--- src/rtl/tdm_pkg.sv ---
`timescale 1ns/1ps
`default_nettype none
// ============================================================================
// Module   : tdm_pkg
// Brief    : Shared TDM framing constants and state encodings (mux and demux).
// Revision : 1.0 - initial release
// ============================================================================
package tdm_pkg;

    localparam int NCH    = 8;
    localparam int SLOT_W = 3;

    typedef enum logic [0:0] {
        ST_HUNT   = 1'b0,
        ST_LOCKED = 1'b1
    } state_t;

endpackage
`default_nettype wire

--- src/rtl/tdm_demux8_if.sv ---
`timescale 1ns/1ps
`default_nettype none
// ============================================================================
// Module   : tdm_demux8_if
// Brief    : Slot stream in / parallel frame out bundle of the TDM demux.
// Revision : 1.0 - initial release
// ============================================================================
interface tdm_demux8_if #(
    parameter int WIDTH = 1
);
    logic [WIDTH-1:0]                         din;
    logic                                     din_valid;
    logic                                     frame_sync;
    logic [tdm_pkg::NCH*WIDTH-1:0]            dout;
    logic                                     dout_valid;
    logic [tdm_pkg::SLOT_W-1:0]               slot;
    logic                                     locked;
    logic                                     sync_err;

    modport master (
        output din, din_valid, frame_sync,
        input  dout, dout_valid, slot, locked, sync_err
    );

    modport slave (
        input  din, din_valid, frame_sync,
        output dout, dout_valid, slot, locked, sync_err
    );
endinterface
`default_nettype wire

--- src/rtl/tdm_demux8.sv ---
`timescale 1ns/1ps
`default_nettype none
// ============================================================================
// Module   : tdm_demux8
// Brief    : 8-slot TDM demultiplexer; publishes each complete frame in parallel.
// Revision : 1.0 - initial release
// ============================================================================
module tdm_demux8
    import tdm_pkg::*;
#(
    parameter int WIDTH = 1
) (
    input  wire logic   clk,
    input  wire logic   rst_n,
    tdm_demux8_if.slave bus
);

    localparam logic [SLOT_W-1:0] c_last_slot = SLOT_W'(NCH - 1);

    state_t                   r_state;
    state_t                   w_state_nxt;
    logic [SLOT_W-1:0]        r_slot;
    logic [SLOT_W-1:0]        w_slot_nxt;
    logic [SLOT_W-1:0]        w_wr_idx;
    logic                     w_wr_en;
    logic                     w_err;
    logic                     w_publish;
    logic [WIDTH-1:0]         r_shadow [NCH-1];
    logic [NCH*WIDTH-1:0]     r_dout;
    logic [NCH*WIDTH-1:0]     w_frame;
    logic                     r_dout_valid;
    logic                     r_sync_err;

    always_comb begin
        w_state_nxt = r_state;
        w_slot_nxt  = r_slot;
        w_wr_idx    = r_slot;
        w_wr_en     = 1'b0;
        w_err       = 1'b0;
        w_publish   = 1'b0;
        if (bus.din_valid) begin
            case (r_state)
                ST_HUNT: begin
                    if (bus.frame_sync) begin
                        w_wr_en     = 1'b1;
                        w_wr_idx    = '0;
                        w_slot_nxt  = SLOT_W'(1);
                        w_state_nxt = ST_LOCKED;
                    end
                end
                ST_LOCKED: begin
                    if (bus.frame_sync) begin
                        // A sync anywhere but slot 0 drops the partial frame and restarts it here
                        w_err      = (r_slot != '0);
                        w_wr_en    = 1'b1;
                        w_wr_idx   = '0;
                        w_slot_nxt = SLOT_W'(1);
                    end else if (r_slot == '0) begin
                        w_err       = 1'b1;
                        w_state_nxt = ST_HUNT;
                    end else begin
                        w_wr_en    = 1'b1;
                        w_slot_nxt = r_slot + SLOT_W'(1);
                        w_publish  = (r_slot == c_last_slot);
                    end
                end
                default: w_state_nxt = ST_HUNT;
            endcase
        end
    end

    // The final slot bypasses the shadow bank and lands directly in dout
    always_comb begin
        w_frame = '0;
        for (int k = 0; k < NCH - 1; k++) begin
            w_frame[k*WIDTH +: WIDTH] = r_shadow[k];
        end
        w_frame[(NCH-1)*WIDTH +: WIDTH] = bus.din;
    end

    always_ff @(posedge clk or negedge rst_n) begin
        if (!rst_n) begin
            r_state      <= ST_HUNT;
            r_slot       <= '0;
            r_dout       <= '0;
            r_dout_valid <= 1'b0;
            r_sync_err   <= 1'b0;
            for (int k = 0; k < NCH - 1; k++) begin
                r_shadow[k] <= '0;
            end
        end else begin
            r_state      <= w_state_nxt;
            r_slot       <= w_slot_nxt;
            r_dout_valid <= w_publish;
            r_sync_err   <= w_err;
            for (int k = 0; k < NCH - 1; k++) begin
                if (w_wr_en && (w_wr_idx == SLOT_W'(k))) begin
                    r_shadow[k] <= bus.din;
                end
            end
            if (w_publish) begin
                r_dout <= w_frame;
            end
        end
    end

    assign bus.dout       = r_dout;
    assign bus.dout_valid = r_dout_valid;
    assign bus.slot       = r_slot;
    assign bus.locked     = (r_state == ST_LOCKED);
    assign bus.sync_err   = r_sync_err;

endmodule
`default_nettype wire

--- src/flat_wrapper.sv ---
// flat-port wrapper written by rule: the top's interface ports become plain ports
module tdm_demux8_flat import tdm_pkg::*;
#(
    parameter int WIDTH = 1
)
  (clk, rst_n, bus_din, bus_din_valid, bus_frame_sync, bus_dout, bus_dout_valid, bus_slot, bus_locked, bus_sync_err);
  tdm_demux8_if #(.WIDTH(WIDTH)) bus_i ();
  input  wire logic clk;
  input  wire logic rst_n;
  input wire logic [$bits(bus_i.din)-1:0] bus_din;
  input wire logic [$bits(bus_i.din_valid)-1:0] bus_din_valid;
  input wire logic [$bits(bus_i.frame_sync)-1:0] bus_frame_sync;
  output wire logic [$bits(bus_i.dout)-1:0] bus_dout;
  output wire logic [$bits(bus_i.dout_valid)-1:0] bus_dout_valid;
  output wire logic [$bits(bus_i.slot)-1:0] bus_slot;
  output wire logic [$bits(bus_i.locked)-1:0] bus_locked;
  output wire logic [$bits(bus_i.sync_err)-1:0] bus_sync_err;
  assign bus_i.din = bus_din;
  assign bus_i.din_valid = bus_din_valid;
  assign bus_i.frame_sync = bus_frame_sync;
  assign bus_dout = bus_i.dout;
  assign bus_dout_valid = bus_i.dout_valid;
  assign bus_slot = bus_i.slot;
  assign bus_locked = bus_i.locked;
  assign bus_sync_err = bus_i.sync_err;
  tdm_demux8 #(.WIDTH(WIDTH)) u_core (.clk(clk), .rst_n(rst_n), .bus(bus_i));
endmodule
--- config.mk ---
export PLATFORM = asap7
export DESIGN_NAME = tdm_demux8_flat
export DESIGN_NICKNAME = d
export VERILOG_FILES = /design/src/rtl/tdm_pkg.sv /design/src/rtl/tdm_demux8_if.sv /design/src/rtl/tdm_demux8.sv /design/src/flat_wrapper.sv
export SDC_FILE = /design/constraint.sdc
export NUM_CORES = 1
export LEC_CHECK = 0
export ABC_AREA = 0
export BUFFER_PORTS_ARGS = -buffer_cell BUFx2_ASAP7_75t_R
export CAP_MARGIN = 30
export CELL_PAD_IN_SITES_DETAIL_PLACEMENT = 1
export CELL_PAD_IN_SITES_GLOBAL_PLACEMENT = 1
export CORE_MARGIN = 1
export CORE_UTILIZATION = 48
export CORNER = TC
export DETAILED_ROUTE_END_ITERATION = 10
export PLACE_DENSITY_LB_ADDON = 0.1
export SYNTH_ARGS = -nofsm -noshare
export SYNTH_HDL_FRONTEND = slang
export SYNTH_SLANG_ARGS = --single-unit
--- constraint.sdc ---
# times in ps, capacitances in fF
create_clock -name clk -period 430 [get_ports clk]
set_clock_uncertainty 20 [all_clocks]
set_input_delay 64.5 -clock clk [delete_from_list [all_inputs] [get_ports clk]]
set_output_delay 64.5 -clock clk [all_outputs]
set_load 3 [all_outputs]
Yosys cells after proc, flatten, opt, wreduce, memory -nomap -nowiden
Cells that the tools add are included.
{"block": "totals", "regBits": 21, "inputBits": 5, "out_inout_bits": 14, "word_cells": 53}
{"block": "classes", "addsub": 1, "n_eq_ne": 9, "muxes": 19, "n_bitwise": 1, "reduce_logical": 11}
{"op": "two-way mux 3 bit", "count": 5}
{"op": "== test 3 bit, second input constant", "count": 4}
{"op": "two-way mux 1 bit", "count": 12}
{"op": "logical AND 1 bit", "count": 7}
{"op": "== test 3 x 2 -> 1 bit, second input constant", "count": 2}
{"op": "logical NOT 3 bit", "count": 2}
{"op": "one-hot mux 3 bit (2 select lines)", "count": 1}
{"op": "adder 3 x 1 -> 3 bit, second input constant", "count": 1}
{"op": "== test 3 x 1 -> 1 bit, second input constant", "count": 1}
{"op": "inequality test 3 bit, second input constant", "count": 1}
{"op": "AND reduction 3 bit", "count": 1}
{"op": "nonzero test 3 bit", "count": 1}
{"op": "inequality test 2 bit, second input constant", "count": 1}
{"op": "one-hot mux 1 bit (2 select lines)", "count": 1}
{"op": "inverter 1 bit", "count": 1}

Longest topological paths before layout
Gate-level depths: netlist (run 1).
{"block": "logic_depth", "word_depth": 6, "mapped_depth": 6, "depth_no_buf": 4}

Least setup slack after synthesis (run 1)
No wires, ideal clock.
{"block": "synth_timing", "path_type": "in2reg", "from": "input port bus_din_valid", "to": "register u_core.r_dout[1] (netlist: u_core.bus.dout[1])", "arrival_ps": 211.0, "required_time_ps": 386.0, "slack_ps": 174.9, "path_stages": 6, "cell_sequence": "BUFx3 INVx1 OR4x1 BUFx6f AND2x2 AOI21x1"}
{"block": "synth_between", "elab_chain_len": 1}
{"element": "from (decl)", "line_no": "flat_wrapper.sv:11", "source": "input wire logic [$bits(bus_i.din_valid)-1:0] bus_din_valid;"}
{"element": "two-way mux 1 bit", "line_no": "tdm_demux8.sv:41", "source": "if (bus.din_valid) begin"}
{"element": "to (signal assigned)", "line_no": "tdm_demux8.sv:102", "source": "r_dout <= w_frame;"}
{"element": "to (decl)", "line_no": "tdm_demux8.sv:29", "source": "logic [NCH*WIDTH-1:0] r_dout;"}
No other way between the ends.
A chain may end at the register's enable or synchronous reset.

Worst setup path in the final report (run 1)
{"block": "layout_timing", "from": "register u_core.r_state (netlist: u_core.bus.locked)", "to": "register u_core.r_dout[7] (netlist: u_core.bus.dout[7])"}
{"block": "layout_between", "elab_chain_len": 2}
{"element": "from (decl)", "line_no": "tdm_demux8.sv:20", "source": "state_t r_state;"}
{"element": "from (signal assigned)", "line_no": "tdm_demux8.sv:92", "source": "r_state <= w_state_nxt;"}
{"element": "two-way mux 1 bit", "line_no": "tdm_demux8.sv:42", "source": "case (r_state)"}
{"element": "two-way mux 1 bit", "line_no": "tdm_demux8.sv:41"}
{"element": "named net u_core.w_publish", "line_no": "tdm_demux8.sv:27", "source": "logic w_publish;"}
The timed path passes the listed nets, and every way through them passes these cells.

==> metrics.txt, run 1 <==
Crit path arrival time 314 ps; TritonCTS clock tree done; WL M2 100 um; Hold Fails Final Rpt 0; WL/cell 1.41 um; CTS clock-pin slew for the worst setup and hold paths 35 ps; H-tree depth 1; count of cell types in the netlist 25; post-synthesis xor/xnor area fraction 0.0104; die span in x 7.66 um; Longest Clk Path Bufs 2; mapped cell area 15.4 um^2; Std-Cell Core Area 30.3 um^2; Root Driver BUFx2; ANT cells 0; area share of the largest cell type after synthesis 0.519; adder-cell share of the synthesized area 0; Final Max Tran Viols 0; outcome complete, no violations; nets@finish 147; Crit Path Class flop to flop; share of cells above drive strength 1 0.284; Cells after Synth 106; Post-CTS Resized 0; #FFs+latches synth 21; Post-Syn Area per Cell 0.145 um^2; Min-Delay Path Class primary input to async pin; Max Cap Viol 0; compound-gate portion of the synthesized area 0.149; die area 58.6 um^2; post-layout min period 302 ps; Pre-Repair DR Iteration Count 2; Main synth FF type DFFASRHQNx1; Synth area leader DFFASRHQNx1; global-route wire length before repair 441 um; starting density of the core 0.506; warnings from Yosys 1; Post-DP HPWL 196 um; Worst Path Buf+Inv 1; io pins 19; actual slew at the worst max-slew pin 91.9 ps; CTS Buf Count 3; CP Max Fanout 10; Residual DRC 0; Register-to-Register Setup Slack 128 ps; via/cell ratio 5.54; routed wl M3 122 um; # setup viols final 0; final WL 256 um; Antenna Violating Nets Remaining 0; std cell rows 20; RSZ-0062 raised after global routing no; die height 7.66 um; Area Growth Syn to Fin 19.4%; Pleak 12.6 nW; crit path cell chain OR3x1, OR4x1, INVx4, AO21x2; GRT Resource Usage Total 0.0578; post-synthesis simple-gate area fraction 0.221; IO Port Bufs 18; Post-Route Setup TNS 0 ps; commonest cells in the synthesized netlist DFFASRHQNx1, INVx1, NAND2x1; P per Cell Area 9270 mW/mm^2; largest net degree at the start of global routing 22; register area share after synthesis 0.519; Post-DP Area 18.0 um^2; Initial DRC Count 37; total gr overflow 0; Sink Count 21; Tcrit/Tclk final 0.702; largest family of logic cells by synthesized area simple AND/OR/NAND/NOR gates; post-CTS setup buffer count 0; M4 WL post-DR 24 um; GP Congestion 0.490; Slew headroom 0.713; Post-Layout Inst Area 18.3 um^2; Startpoint Class flop; cell family with most CP delay simple AND/OR/NAND/NOR gates; via count 1003; vias in the first global route 978; max incr delay on CP 91 ps; Synth area leaders DFFASRHQNx1, AOI21x1, NAND2x1; most common cell in the netlist DFFASRHQNx1; hold buffer count at CTS 0; Critical Path RT 442 ps; CP endpoint kind flop; slowest CP cell DFFASRHQNx1; fmax 3.31 GHz; Clk Latency, worst-skew pair 47 ps; FFs w/ async S/R, synth 1.00; Max rail drop VDD 4840 uV
==> metal layers <==
layer	track usage	share of wire
M3	0.113	0.48
M2	0.125	0.39
M4	0.0233	0.094
M6	0	0
M7	0	0
M5	0.0231	0.031
==> cell families after synthesis <==
family,Yosys count
AND/OR/NAND/NOR,36
buffers and inverters,25
AO/OA/AOI/OAI,22
flip-flops,21
XOR/XNOR,1
other,1
==> sequential cells by signal (all words and copies together), names as in the netlist <==
name and cells:
u_core.bus.dout 8, u_core.r_shadow 7, u_core.bus.sync_err 1, u_core.bus.locked 1, u_core.bus.slot 3, u_core.bus.dout_valid 1
==> cell usage in the layout, fill, tap and decap left out <==
| master | n |
|---|---|
| BUFx2 | 22 |
| DFFASRHQNx1 | 21 |
| TIEHIx1 | 21 |
| INVx1 | 17 |
| NAND2x1 | 9 |
| AND2x2 | 7 |
| AOI21x1 | 7 |
| AO21x1 | 6 |
| OA21x2 | 6 |
| OR3x1 | 4 |
| OR4x1 | 4 |
| AND3x1 | 3 |
| OR5x1 | 2 |
| AND5x1 | 2 |
| NOR2x1 | 2 |
| OAI21x1 | 2 |
| INVx4 | 1 |
| XNOR2x2 | 1 |
| OR2x2 | 1 |
| AND2x4 | 1 |
| AO21x2 | 1 |
| AND4x1 | 1 |
==> cell type report <==
cell class / instances / area, um^2
flip-flops and latches: 21 / 7.96
clock buffers: 4 / 0.292
well taps: 40 / 1.17
repair buffers: 18 / 1.31
inverters: 18 / 0.831
tie cells: 21 / 0.919
fillers: 225 / 12.0
multi-input cells: 59 / 5.85
==> path summary, 6_finish.rpt <==
check,startpoint,end,cells past startpoint
worst max-delay path,u_core.bus.locked,u_core.bus.dout[7],4
worst min-delay path,rst_n,u_core.bus.dout_valid,1
worst max register to register,u_core.bus.locked,u_core.bus.dout[7],4
worst min register to register,u_core.r_shadow[0],u_core.bus.dout[6],1
max in group asynchronous,rst_n,u_core.r_shadow[6],1
min in group clk,bus_din_valid,u_core.bus.sync_err,2
==> worst reg2reg max path, stage by stage (launching register included) <==
cell and delay (ps):
DFFASRHQNx1 91, OR3x1 43, OR4x1 72, INVx4 32, AO21x2 29
==> stage by stage <==
stage	instances	total power, W	hold slack, ps	setup slack, ps	util
final	181	0.000170	3.24	128	0.604
after global routing	181	0.000176	0.693	118	0.604
after CTS	181	0.000171	3.47	128	0.604
after detailed placement	177	0.000146	40.1	129	0.595
after global placement	177	0.000145	39.6	133	0.595
after floorplan	126	0.000136	23.3	175	-
==> where the power goes <==
group	switching, W	total, W	internal (W)
combinational	0.0000297	0.0000589	0.0000292
clock	0.0000169	0.0000264	0.00000952
sequential	0.0000148	0.0000846	0.0000699
total	0.0000614	0.000170	0.000109
(Power assumes the default switching activity.)
==> run 2, diff against run 1 <==
Settings changed: ABC_AREA 0 to 1, CORE_UTILIZATION 48 to 41.
Clock period 430 ps to 250 ps, I/O delays scaled along.
==> run 2 against run 1 <==
Non-clock buffer count increased by 14. Routed wire length increased by 25%. Synthesized area increased by 13%. Flip-flop and latch count unchanged. Total power increased by 120%. Critical path depth decreased by 1. Die area increased by 23%. Clock-buffer cell count unchanged. Via count increased by 18%. Core utilization decreased by 5.3 points. Largest cell class unchanged. Largest power group is now combinational cells. Highest routed layer unchanged.
==> metrics.txt, run 2 <==
outcome complete, no violations (unchanged); Max rail drop VDD 4330 uV (was 4840 uV); Pre-Repair DR Iteration Count 2 (unchanged); Sink Count 21 (unchanged); FFs w/ async S/R, synth 1.00 (unchanged); Register-to-Register Setup Slack 13 ps (was 128 ps); via count 1180 (was 1003); Max Cap Viol 0 (unchanged); Net Switching 0.000154 W (was 0.0000614 W); io pins 19 (unchanged); most frequent cells in the layout INVx1, BUFx2, DFFASRHQNx1, TIEHIx1 (was BUFx2, DFFASRHQNx1, TIEHIx1); CP endpoint kind output pin (was flop); via/cell ratio 5.32 (was 5.54); IO Port Bufs 18 (unchanged); warnings from Yosys 1 (unchanged); Min-Delay Path Class primary input to flop (was primary input to async pin); Reg2Reg Depth 5 (was 4); most common cell in the netlist INVx1 (was DFFASRHQNx1); count of cell types in the netlist 22 (was 25); H-tree depth 1 (unchanged); GP Congestion 0.477 (was 0.490); Hold Fails Final Rpt 0 (unchanged); fin util 0.552 (was 0.604); crit path cell chain INVx2, BUFx6f, BUFx6f (was OR3x1, OR4x1, INVx4, AO21x2); fmax 4.00 GHz; Pint 0.000214 W (was 0.000109 W); slowest CP cell DFFASRHQNx1 (unchanged); TritonCTS clock tree done (unchanged); CTS Buf Count 3 (unchanged); hold path depth 3; area share of the largest cell type after synthesis 0.461 (was 0.519); Critical Path RT 193 ps (was 442 ps); Tcrit/Tclk final 0.999; Area Growth Syn to Fin 27.4% (was 19.4%); die area 72.1 um^2 (was 58.6 um^2); Pleak 14.8 nW (was 12.6 nW); register area share after synthesis 0.461 (was 0.519); actual slew at the worst max-slew pin 95.2 ps (was 91.9 ps); final WL 321 um (was 256 um); Logic pwr share 0.508 (was 0.346); Main synth FF type DFFASRHQNx1 (unchanged); post-layout min period 250 ps; Cells after Synth 124 (was 106); Post-DP HPWL 229 um (was 196 um); GRT Resource Usage Total 0.0583 (was 0.0578); dpl cells 208 (was 177); Residual DRC 0 (unchanged); WL/cell 1.45 um (was 1.41 um); starting density of the core 0.433 (was 0.506); Longest Clk Path Bufs 2 (unchanged); ANT cells 0 (unchanged); Crit path top cell by count BUFx6f; die span in x 8.49 um (was 7.66 um); die height 8.49 um (was 7.66 um); cell family with most CP delay flip-flops (was simple AND/OR/NAND/NOR gates); Startpoint Class flop (unchanged); FF-to-FF Start u_core.bus.slot[1] (was u_core.bus.locked); share of cells above drive strength 1 0.278 (was 0.284); Non-Filler Instances 222 (was 181); Initial DRC Count 14 (was 37); global-route wire length before repair 508 um (was 441 um); Sw Share 0.418 (was 0.361); # setup viols final 0 (unchanged); Final Max Tran Viols 0 (unchanged); worst r2r dst u_core.bus.sync_err (was u_core.bus.dout[7]); Post-Syn Area per Cell 0.139 um^2 (was 0.145 um^2); Synth area leaders DFFASRHQNx1, OAI21x1, INVx1 (was DFFASRHQNx1, AOI21x1, NAND2x1); Clk Latency, worst-skew pair 48 ps (was 47 ps); CTS clock-pin slew for the worst setup and hold paths 36 ps (was 35 ps); largest net degree at the start of global routing 22 (unchanged); Fillers 297 (was 225); Crit Path Class flop to output pin (was flop to flop); std cell rows 23 (was 20); CP Depth 3 (was 4); total gr overflow 0 (unchanged); commonest cells in the synthesized netlist INVx1, DFFASRHQNx1, NOR2x1 (was DFFASRHQNx1, INVx1, NAND2x1); RSZ-0062 raised after global routing yes (was no); max FFs per register 8 (unchanged); Synth area leader DFFASRHQNx1 (unchanged); CP Max Fanout 4 (was 10); Slew headroom 0.702 (was 0.713); vias in the first global route 1153 (was 978); nets@finish 182 (was 147); max incr delay on CP 85 ps (was 91 ps); Root Driver BUFx2 (unchanged); Std-Cell Core Area 39.9 um^2 (was 30.3 um^2); Worst Path Buf+Inv 3 (was 1); Min-Delay Startpoint bus_frame_sync; power share of the clock group 0.127 (was 0.156); P per Cell Area 16700 mW/mm^2 (was 9270 mW/mm^2); Crit path arrival time 192 ps (was 314 ps); Antenna Violating Nets Remaining 0 (unchanged); mapped cell area 17.3 um^2 (was 15.4 um^2); WHS Endpoint u_core.bus.slot[1]; Seq pwr share 0.365 (was 0.498); #FFs+latches synth 21 (unchanged)
[run 2: cell types whose count changed after synthesis, moves of 5 or more]
| cell | change |
|---|---|
| NOR2x1 | +10 |
| INVx1 | +8 |
| OAI21x1 | +8 |
| AND2x2 | -6 |
| NAND3x1 | +6 |
| AO21x1 | +5 |
[run 2: metal layers]
layer | vias to the layer above | routed length [um] | track usage
M1 | 462 | - | -
M2 | 660 | 125 | 0.117
M3 | 47 | 166 | 0.124
M4 | 11 | 18 | 0.0179
M5 | 0 | 12 | 0.0256
M6 | 0 | 0 | 0
M7 | - | 0 | 0
[run 2: worst max path at each step]
stage | start | to | slack, ps
after floorplan | u_core.bus.locked | u_core.bus.slot[1] | -2
after global placement | u_core.bus.slot[1] | u_core.bus.slot[1] | 4
after detailed placement | u_core.bus.slot[1] | u_core.bus.slot[1] | -0.5
after CTS | u_core.bus.locked | bus_locked | -5
after global routing | u_core.bus.locked | bus_locked | -8
final | u_core.bus.locked | bus_locked | 0.2
[run 2: cell type report]
| class | count | area (um^2) | share of cell area |
|---|---|---|---|
| flip-flops and latches | 21 | 7.96 | 0.362 |
| multi-input cells | 71 | 7.55 | 0.343 |
| repair buffers | 32 | 2.73 | 0.124 |
| well taps | 46 | 1.34 | 0.0609 |
| inverters | 27 | 1.22 | 0.0556 |
| tie cells | 21 | 0.919 | 0.0417 |
| clock buffers | 4 | 0.292 | 0.0132 |
[run 2: stage by stage]
stage / setup slack [ps] / power [W] / hold slack (ps) / area, um^2 / TNS (ps)
floorplan: -2.03 / 0.000273 / -3.66 / 18.2 / -2.03
global placement: 4.40 / 0.000309 / 34.6 / 20.7 / 0
detailed placement: -0.473 / 0.000312 / 35.5 / 20.7 / -0.473
CTS: -4.76 / 0.000366 / 2.42 / 21.6 / -7.69
global route: -7.96 / 0.000383 / 3.58 / 22.0 / -7.96
finish: 0.159 / 0.000367 / 4.08 / 22.0 / 0
[run 2: kinds of logic (layout without fill, tap and decap cells)]
family / Yosys count / after routing / share of synthesized area
other: 1 / 21 / 0.00253
DFF: 21 / 21 / 0.461
AOI/OAI and AO/OA: 28 / 28 / 0.168
buffers and inverters: 32 / 63 / 0.105
and+or+nand+nor: 40 / 41 / 0.246
xor gates and xnor gates: 2 / 2 / 0.0186
[run 2: power groups by stage]
stage	sequential (W)	clock, W	combinational (W)
floorplan	0.000139	0	0.000134
global placement	0.000139	0	0.000170
detailed placement	0.000140	0	0.000172
CTS	0.000134	0.0000487	0.000183
global route	0.000136	0.0000513	0.000196
finish	0.000134	0.0000467	0.000187
[run 2: repair_timing]
action                                  CTS  global route
hold endpoints to repair                 24             0
setup buffers                             2             3
resized for setup                         4             0
pin swaps                                 0             2
endpoints found under the setup margin    2            12
hold buffers                              4             0
gates cloned                              0             1
[run 2: worst register-to-register path, stage delays in order, from the launching register on]
cell and delay [ps]:
DFFASRHQNx1 66, BUFx3 27, AND2x2 31, NAND2x1 18, XOR2x2 35, AND3x1 23
==> run 3, diff against run 2 <==
Settings changed: ABC_AREA 1 to 0, CORE_UTILIZATION 41 to 40.
==> run 3 against run 2 <==
Worst hold slack better by 0.94 ps. Maximum frequency shrank 1.0%. Global-route usage fell by 0.28 points. Worst setup slack worse by 2.6 ps. Final area fell by 7.4%. Combinational power shrank 26%. First-iteration DRC count is 64% lower. Routed wire length fell by 9.3%. Core utilization rose by 0.57 points. Flip-flop and latch count unchanged. Largest power group is now sequential cells. Critical path depth up 3. Clock power down 3%. The run now ends with setup timing unresolved.
==> metrics.txt, run 3 (same netlist as run 1, synthesis figures left out) <==
global-route wire length before repair 469 um (was 508 um); RSZ-0062 raised after global routing yes (unchanged); nets@finish 162 (was 182); Crit path top cell by count BUFx3 (was BUFx6f); Crit Path Class flop to flop (was flop to output pin); ANT cells 0 (unchanged); io pins 19 (unchanged); Area Growth Syn to Fin 32.8% (was 27.4%); Final Max Tran Viols 0 (unchanged); std cell rows 22 (was 23); WL/cell 1.46 um (was 1.45 um); failing checks setup timing; Crit path arrival time 264 ps (was 192 ps); IO Port Bufs 18 (unchanged); Pleak 15.7 nW (was 14.8 nW); CTS Buf Count 3 (unchanged); CTS clock-pin slew for the worst setup and hold paths 34 ps (was 36 ps); Std-Cell Core Area 36.6 um^2 (was 39.9 um^2); total gr overflow 0 (unchanged); hold path depth 3 (unchanged); FF-to-FF Start u_core.bus.locked (was u_core.bus.slot[1]); hold_ws 5.03 ps (was 4.08 ps); H-tree depth 1 (unchanged); final WL 291 um (was 321 um); Clk Latency, worst-skew pair 47 ps (was 48 ps); Worst Path Buf+Inv 2 (was 3); Max Cap Viol 0 (unchanged); slowest CP cell DFFASRHQNx1 (unchanged); fmax 3.96 GHz (was 4.00 GHz); Residual DRC 0 (unchanged); P per Cell Area 15800 mW/mm^2 (was 16700 mW/mm^2); dpl cells 187 (was 208); max FFs per register 8 (unchanged); starting density of the core 0.420 (was 0.433); via count 1054 (was 1180); # setup viols final 2 (was 0); CP Max Fanout 3 (was 4); die height 8.20 um (was 8.49 um); Min-Delay Startpoint bus_frame_sync (unchanged); Logic pwr share 0.430 (was 0.508); via/cell ratio 5.27 (was 5.32); worst r2r dst u_core.r_shadow[2] (was u_core.bus.sync_err); Post-DP HPWL 206 um (was 229 um); TritonCTS clock tree done (unchanged); outcome finished, violations left (was complete, no violations); most frequent cells in the layout BUFx2, DFFASRHQNx1, TIEHIx1 (was INVx1, BUFx2, DFFASRHQNx1, TIEHIx1); Min-Delay Path Class primary input to flop (unchanged); die span in x 8.20 um (was 8.49 um); Initial DRC Count 5 (was 14); Sink Count 21 (unchanged); Root Driver BUFx2 (unchanged); Hold Fails Final Rpt 0 (unchanged); GP Congestion 0.478 (was 0.477); actual slew at the worst max-slew pin 97.1 ps (was 95.2 ps); crit path cell chain BUFx3, BUFx3, OR2x2, OR5x1, NAND2x1, OA21x2 (was INVx2, BUFx6f, BUFx6f); Antenna Violating Nets Remaining 0 (unchanged); Reg2Reg Depth 6 (was 5); CP endpoint kind flop (was output pin); share of cells above drive strength 1 0.385 (was 0.278); Slew headroom 0.697 (was 0.702); largest net degree at the start of global routing 22 (unchanged); Net Switching 0.000114 W (was 0.000154 W); Max rail drop VDD 3640 uV (was 4330 uV); cell family with most CP delay simple AND/OR/NAND/NOR gates (was flip-flops); Seq pwr share 0.429 (was 0.365); max incr delay on CP 67 ps (was 85 ps); Startpoint Class flop (unchanged); Register-to-Register Setup Slack -2 ps (was 13 ps); most common cell after layout, fill and taps aside BUFx2; Post-Route Setup TNS -4.16 ps (was 0 ps); WHS Endpoint u_core.bus.slot[1] (unchanged); Non-Filler Instances 200 (was 222); die area 67.2 um^2 (was 72.1 um^2); Pint 0.000208 W (was 0.000214 W); post-layout min period 252 ps (was 250 ps); vias in the first global route 1043 (was 1153); Pre-Repair DR Iteration Count 2 (unchanged); power share of the clock group 0.141 (was 0.127); Critical Path RT 262 ps (was 193 ps); Tcrit/Tclk final 1.01 (was 0.999); Power Total 0.000321 W (was 0.000367 W); Sw Share 0.354 (was 0.418); Longest Clk Path Bufs 2 (unchanged); CP Depth 6 (was 3); Worst Slack Setup Final -2.40 ps (was 0.159 ps); GRT Resource Usage Total 0.0554 (was 0.0583)
run 3: per-layer routing:
layer	track usage	vias up	share of wire	wire, um
M6	0	0	0	0
M1	-	421	-	-
M7	0	-	0	0
M5	0.0277	0	0.045	13
M3	0.115	38	0.51	149
M4	0.0172	9	0.069	20
M2	0.112	586	0.37	108
run 3: worst reg2reg max path, delay by kind of cell (launching register included):
family,cells,stage delay (ps)
compound gates,1,23
buf+inv,2,46
flops,1,67
simple gates,3,82
run 3: metrics by stage:
stage	utilization	setup slack (ps)	cell area (um^2)
after floorplan	-	2.97	16.3
after global placement	0.514	2.96	18.8
after detailed placement	0.514	-0.958	18.8
after CTS	0.534	-1.14	19.5
after global routing	0.557	-6.78	20.4
final	0.557	-2.40	20.4
run 3: worst max path at each step:
stage	startpoint	end	slack (ps)
floorplan	u_core.bus.locked	u_core.bus.dout[1]	3
global placement	u_core.bus.slot[1]	u_core.r_shadow[3]	3
detailed placement	u_core.bus.slot[1]	u_core.r_shadow[3]	-1
CTS	u_core.bus.locked	u_core.bus.dout[7]	-1
global route	u_core.bus.locked	u_core.r_shadow[0]	-7
finish	u_core.bus.locked	u_core.r_shadow[2]	-2
run 3: timing repair:
action	4_1_cts	5_1_grt
setup endpoints to repair	10	13
hold endpoints to repair	26	0
resized for setup	4	9
pin swaps	3	2
cloned	0	1
hold buffers	3	0
setup buffers	2	3
run 3: area by class of cell:
| class | instances | area (um^2) |
|---|---|---|
| Sequential cell | 21 | 7.96 |
| Fill cell | 279 | 16.2 |
| Tie cell | 21 | 0.919 |
| Inverter | 18 | 0.889 |
| Multi-Input combinational cell | 59 | 6.25 |
| Clock buffer | 4 | 0.292 |
| Tap cell | 44 | 1.28 |
| Timing Repair Buffer | 33 | 2.78 |
run 3: power by group through the flow:
stage               clock [W]  combinational (W)  sequential [W]
detailed placement          0           0.000115        0.000143
CTS                 0.0000468           0.000124        0.000138
global route        0.0000492           0.000145        0.000139
global placement            0           0.000114        0.000143
finish              0.0000451           0.000138        0.000138
floorplan                   0          0.0000989        0.000136
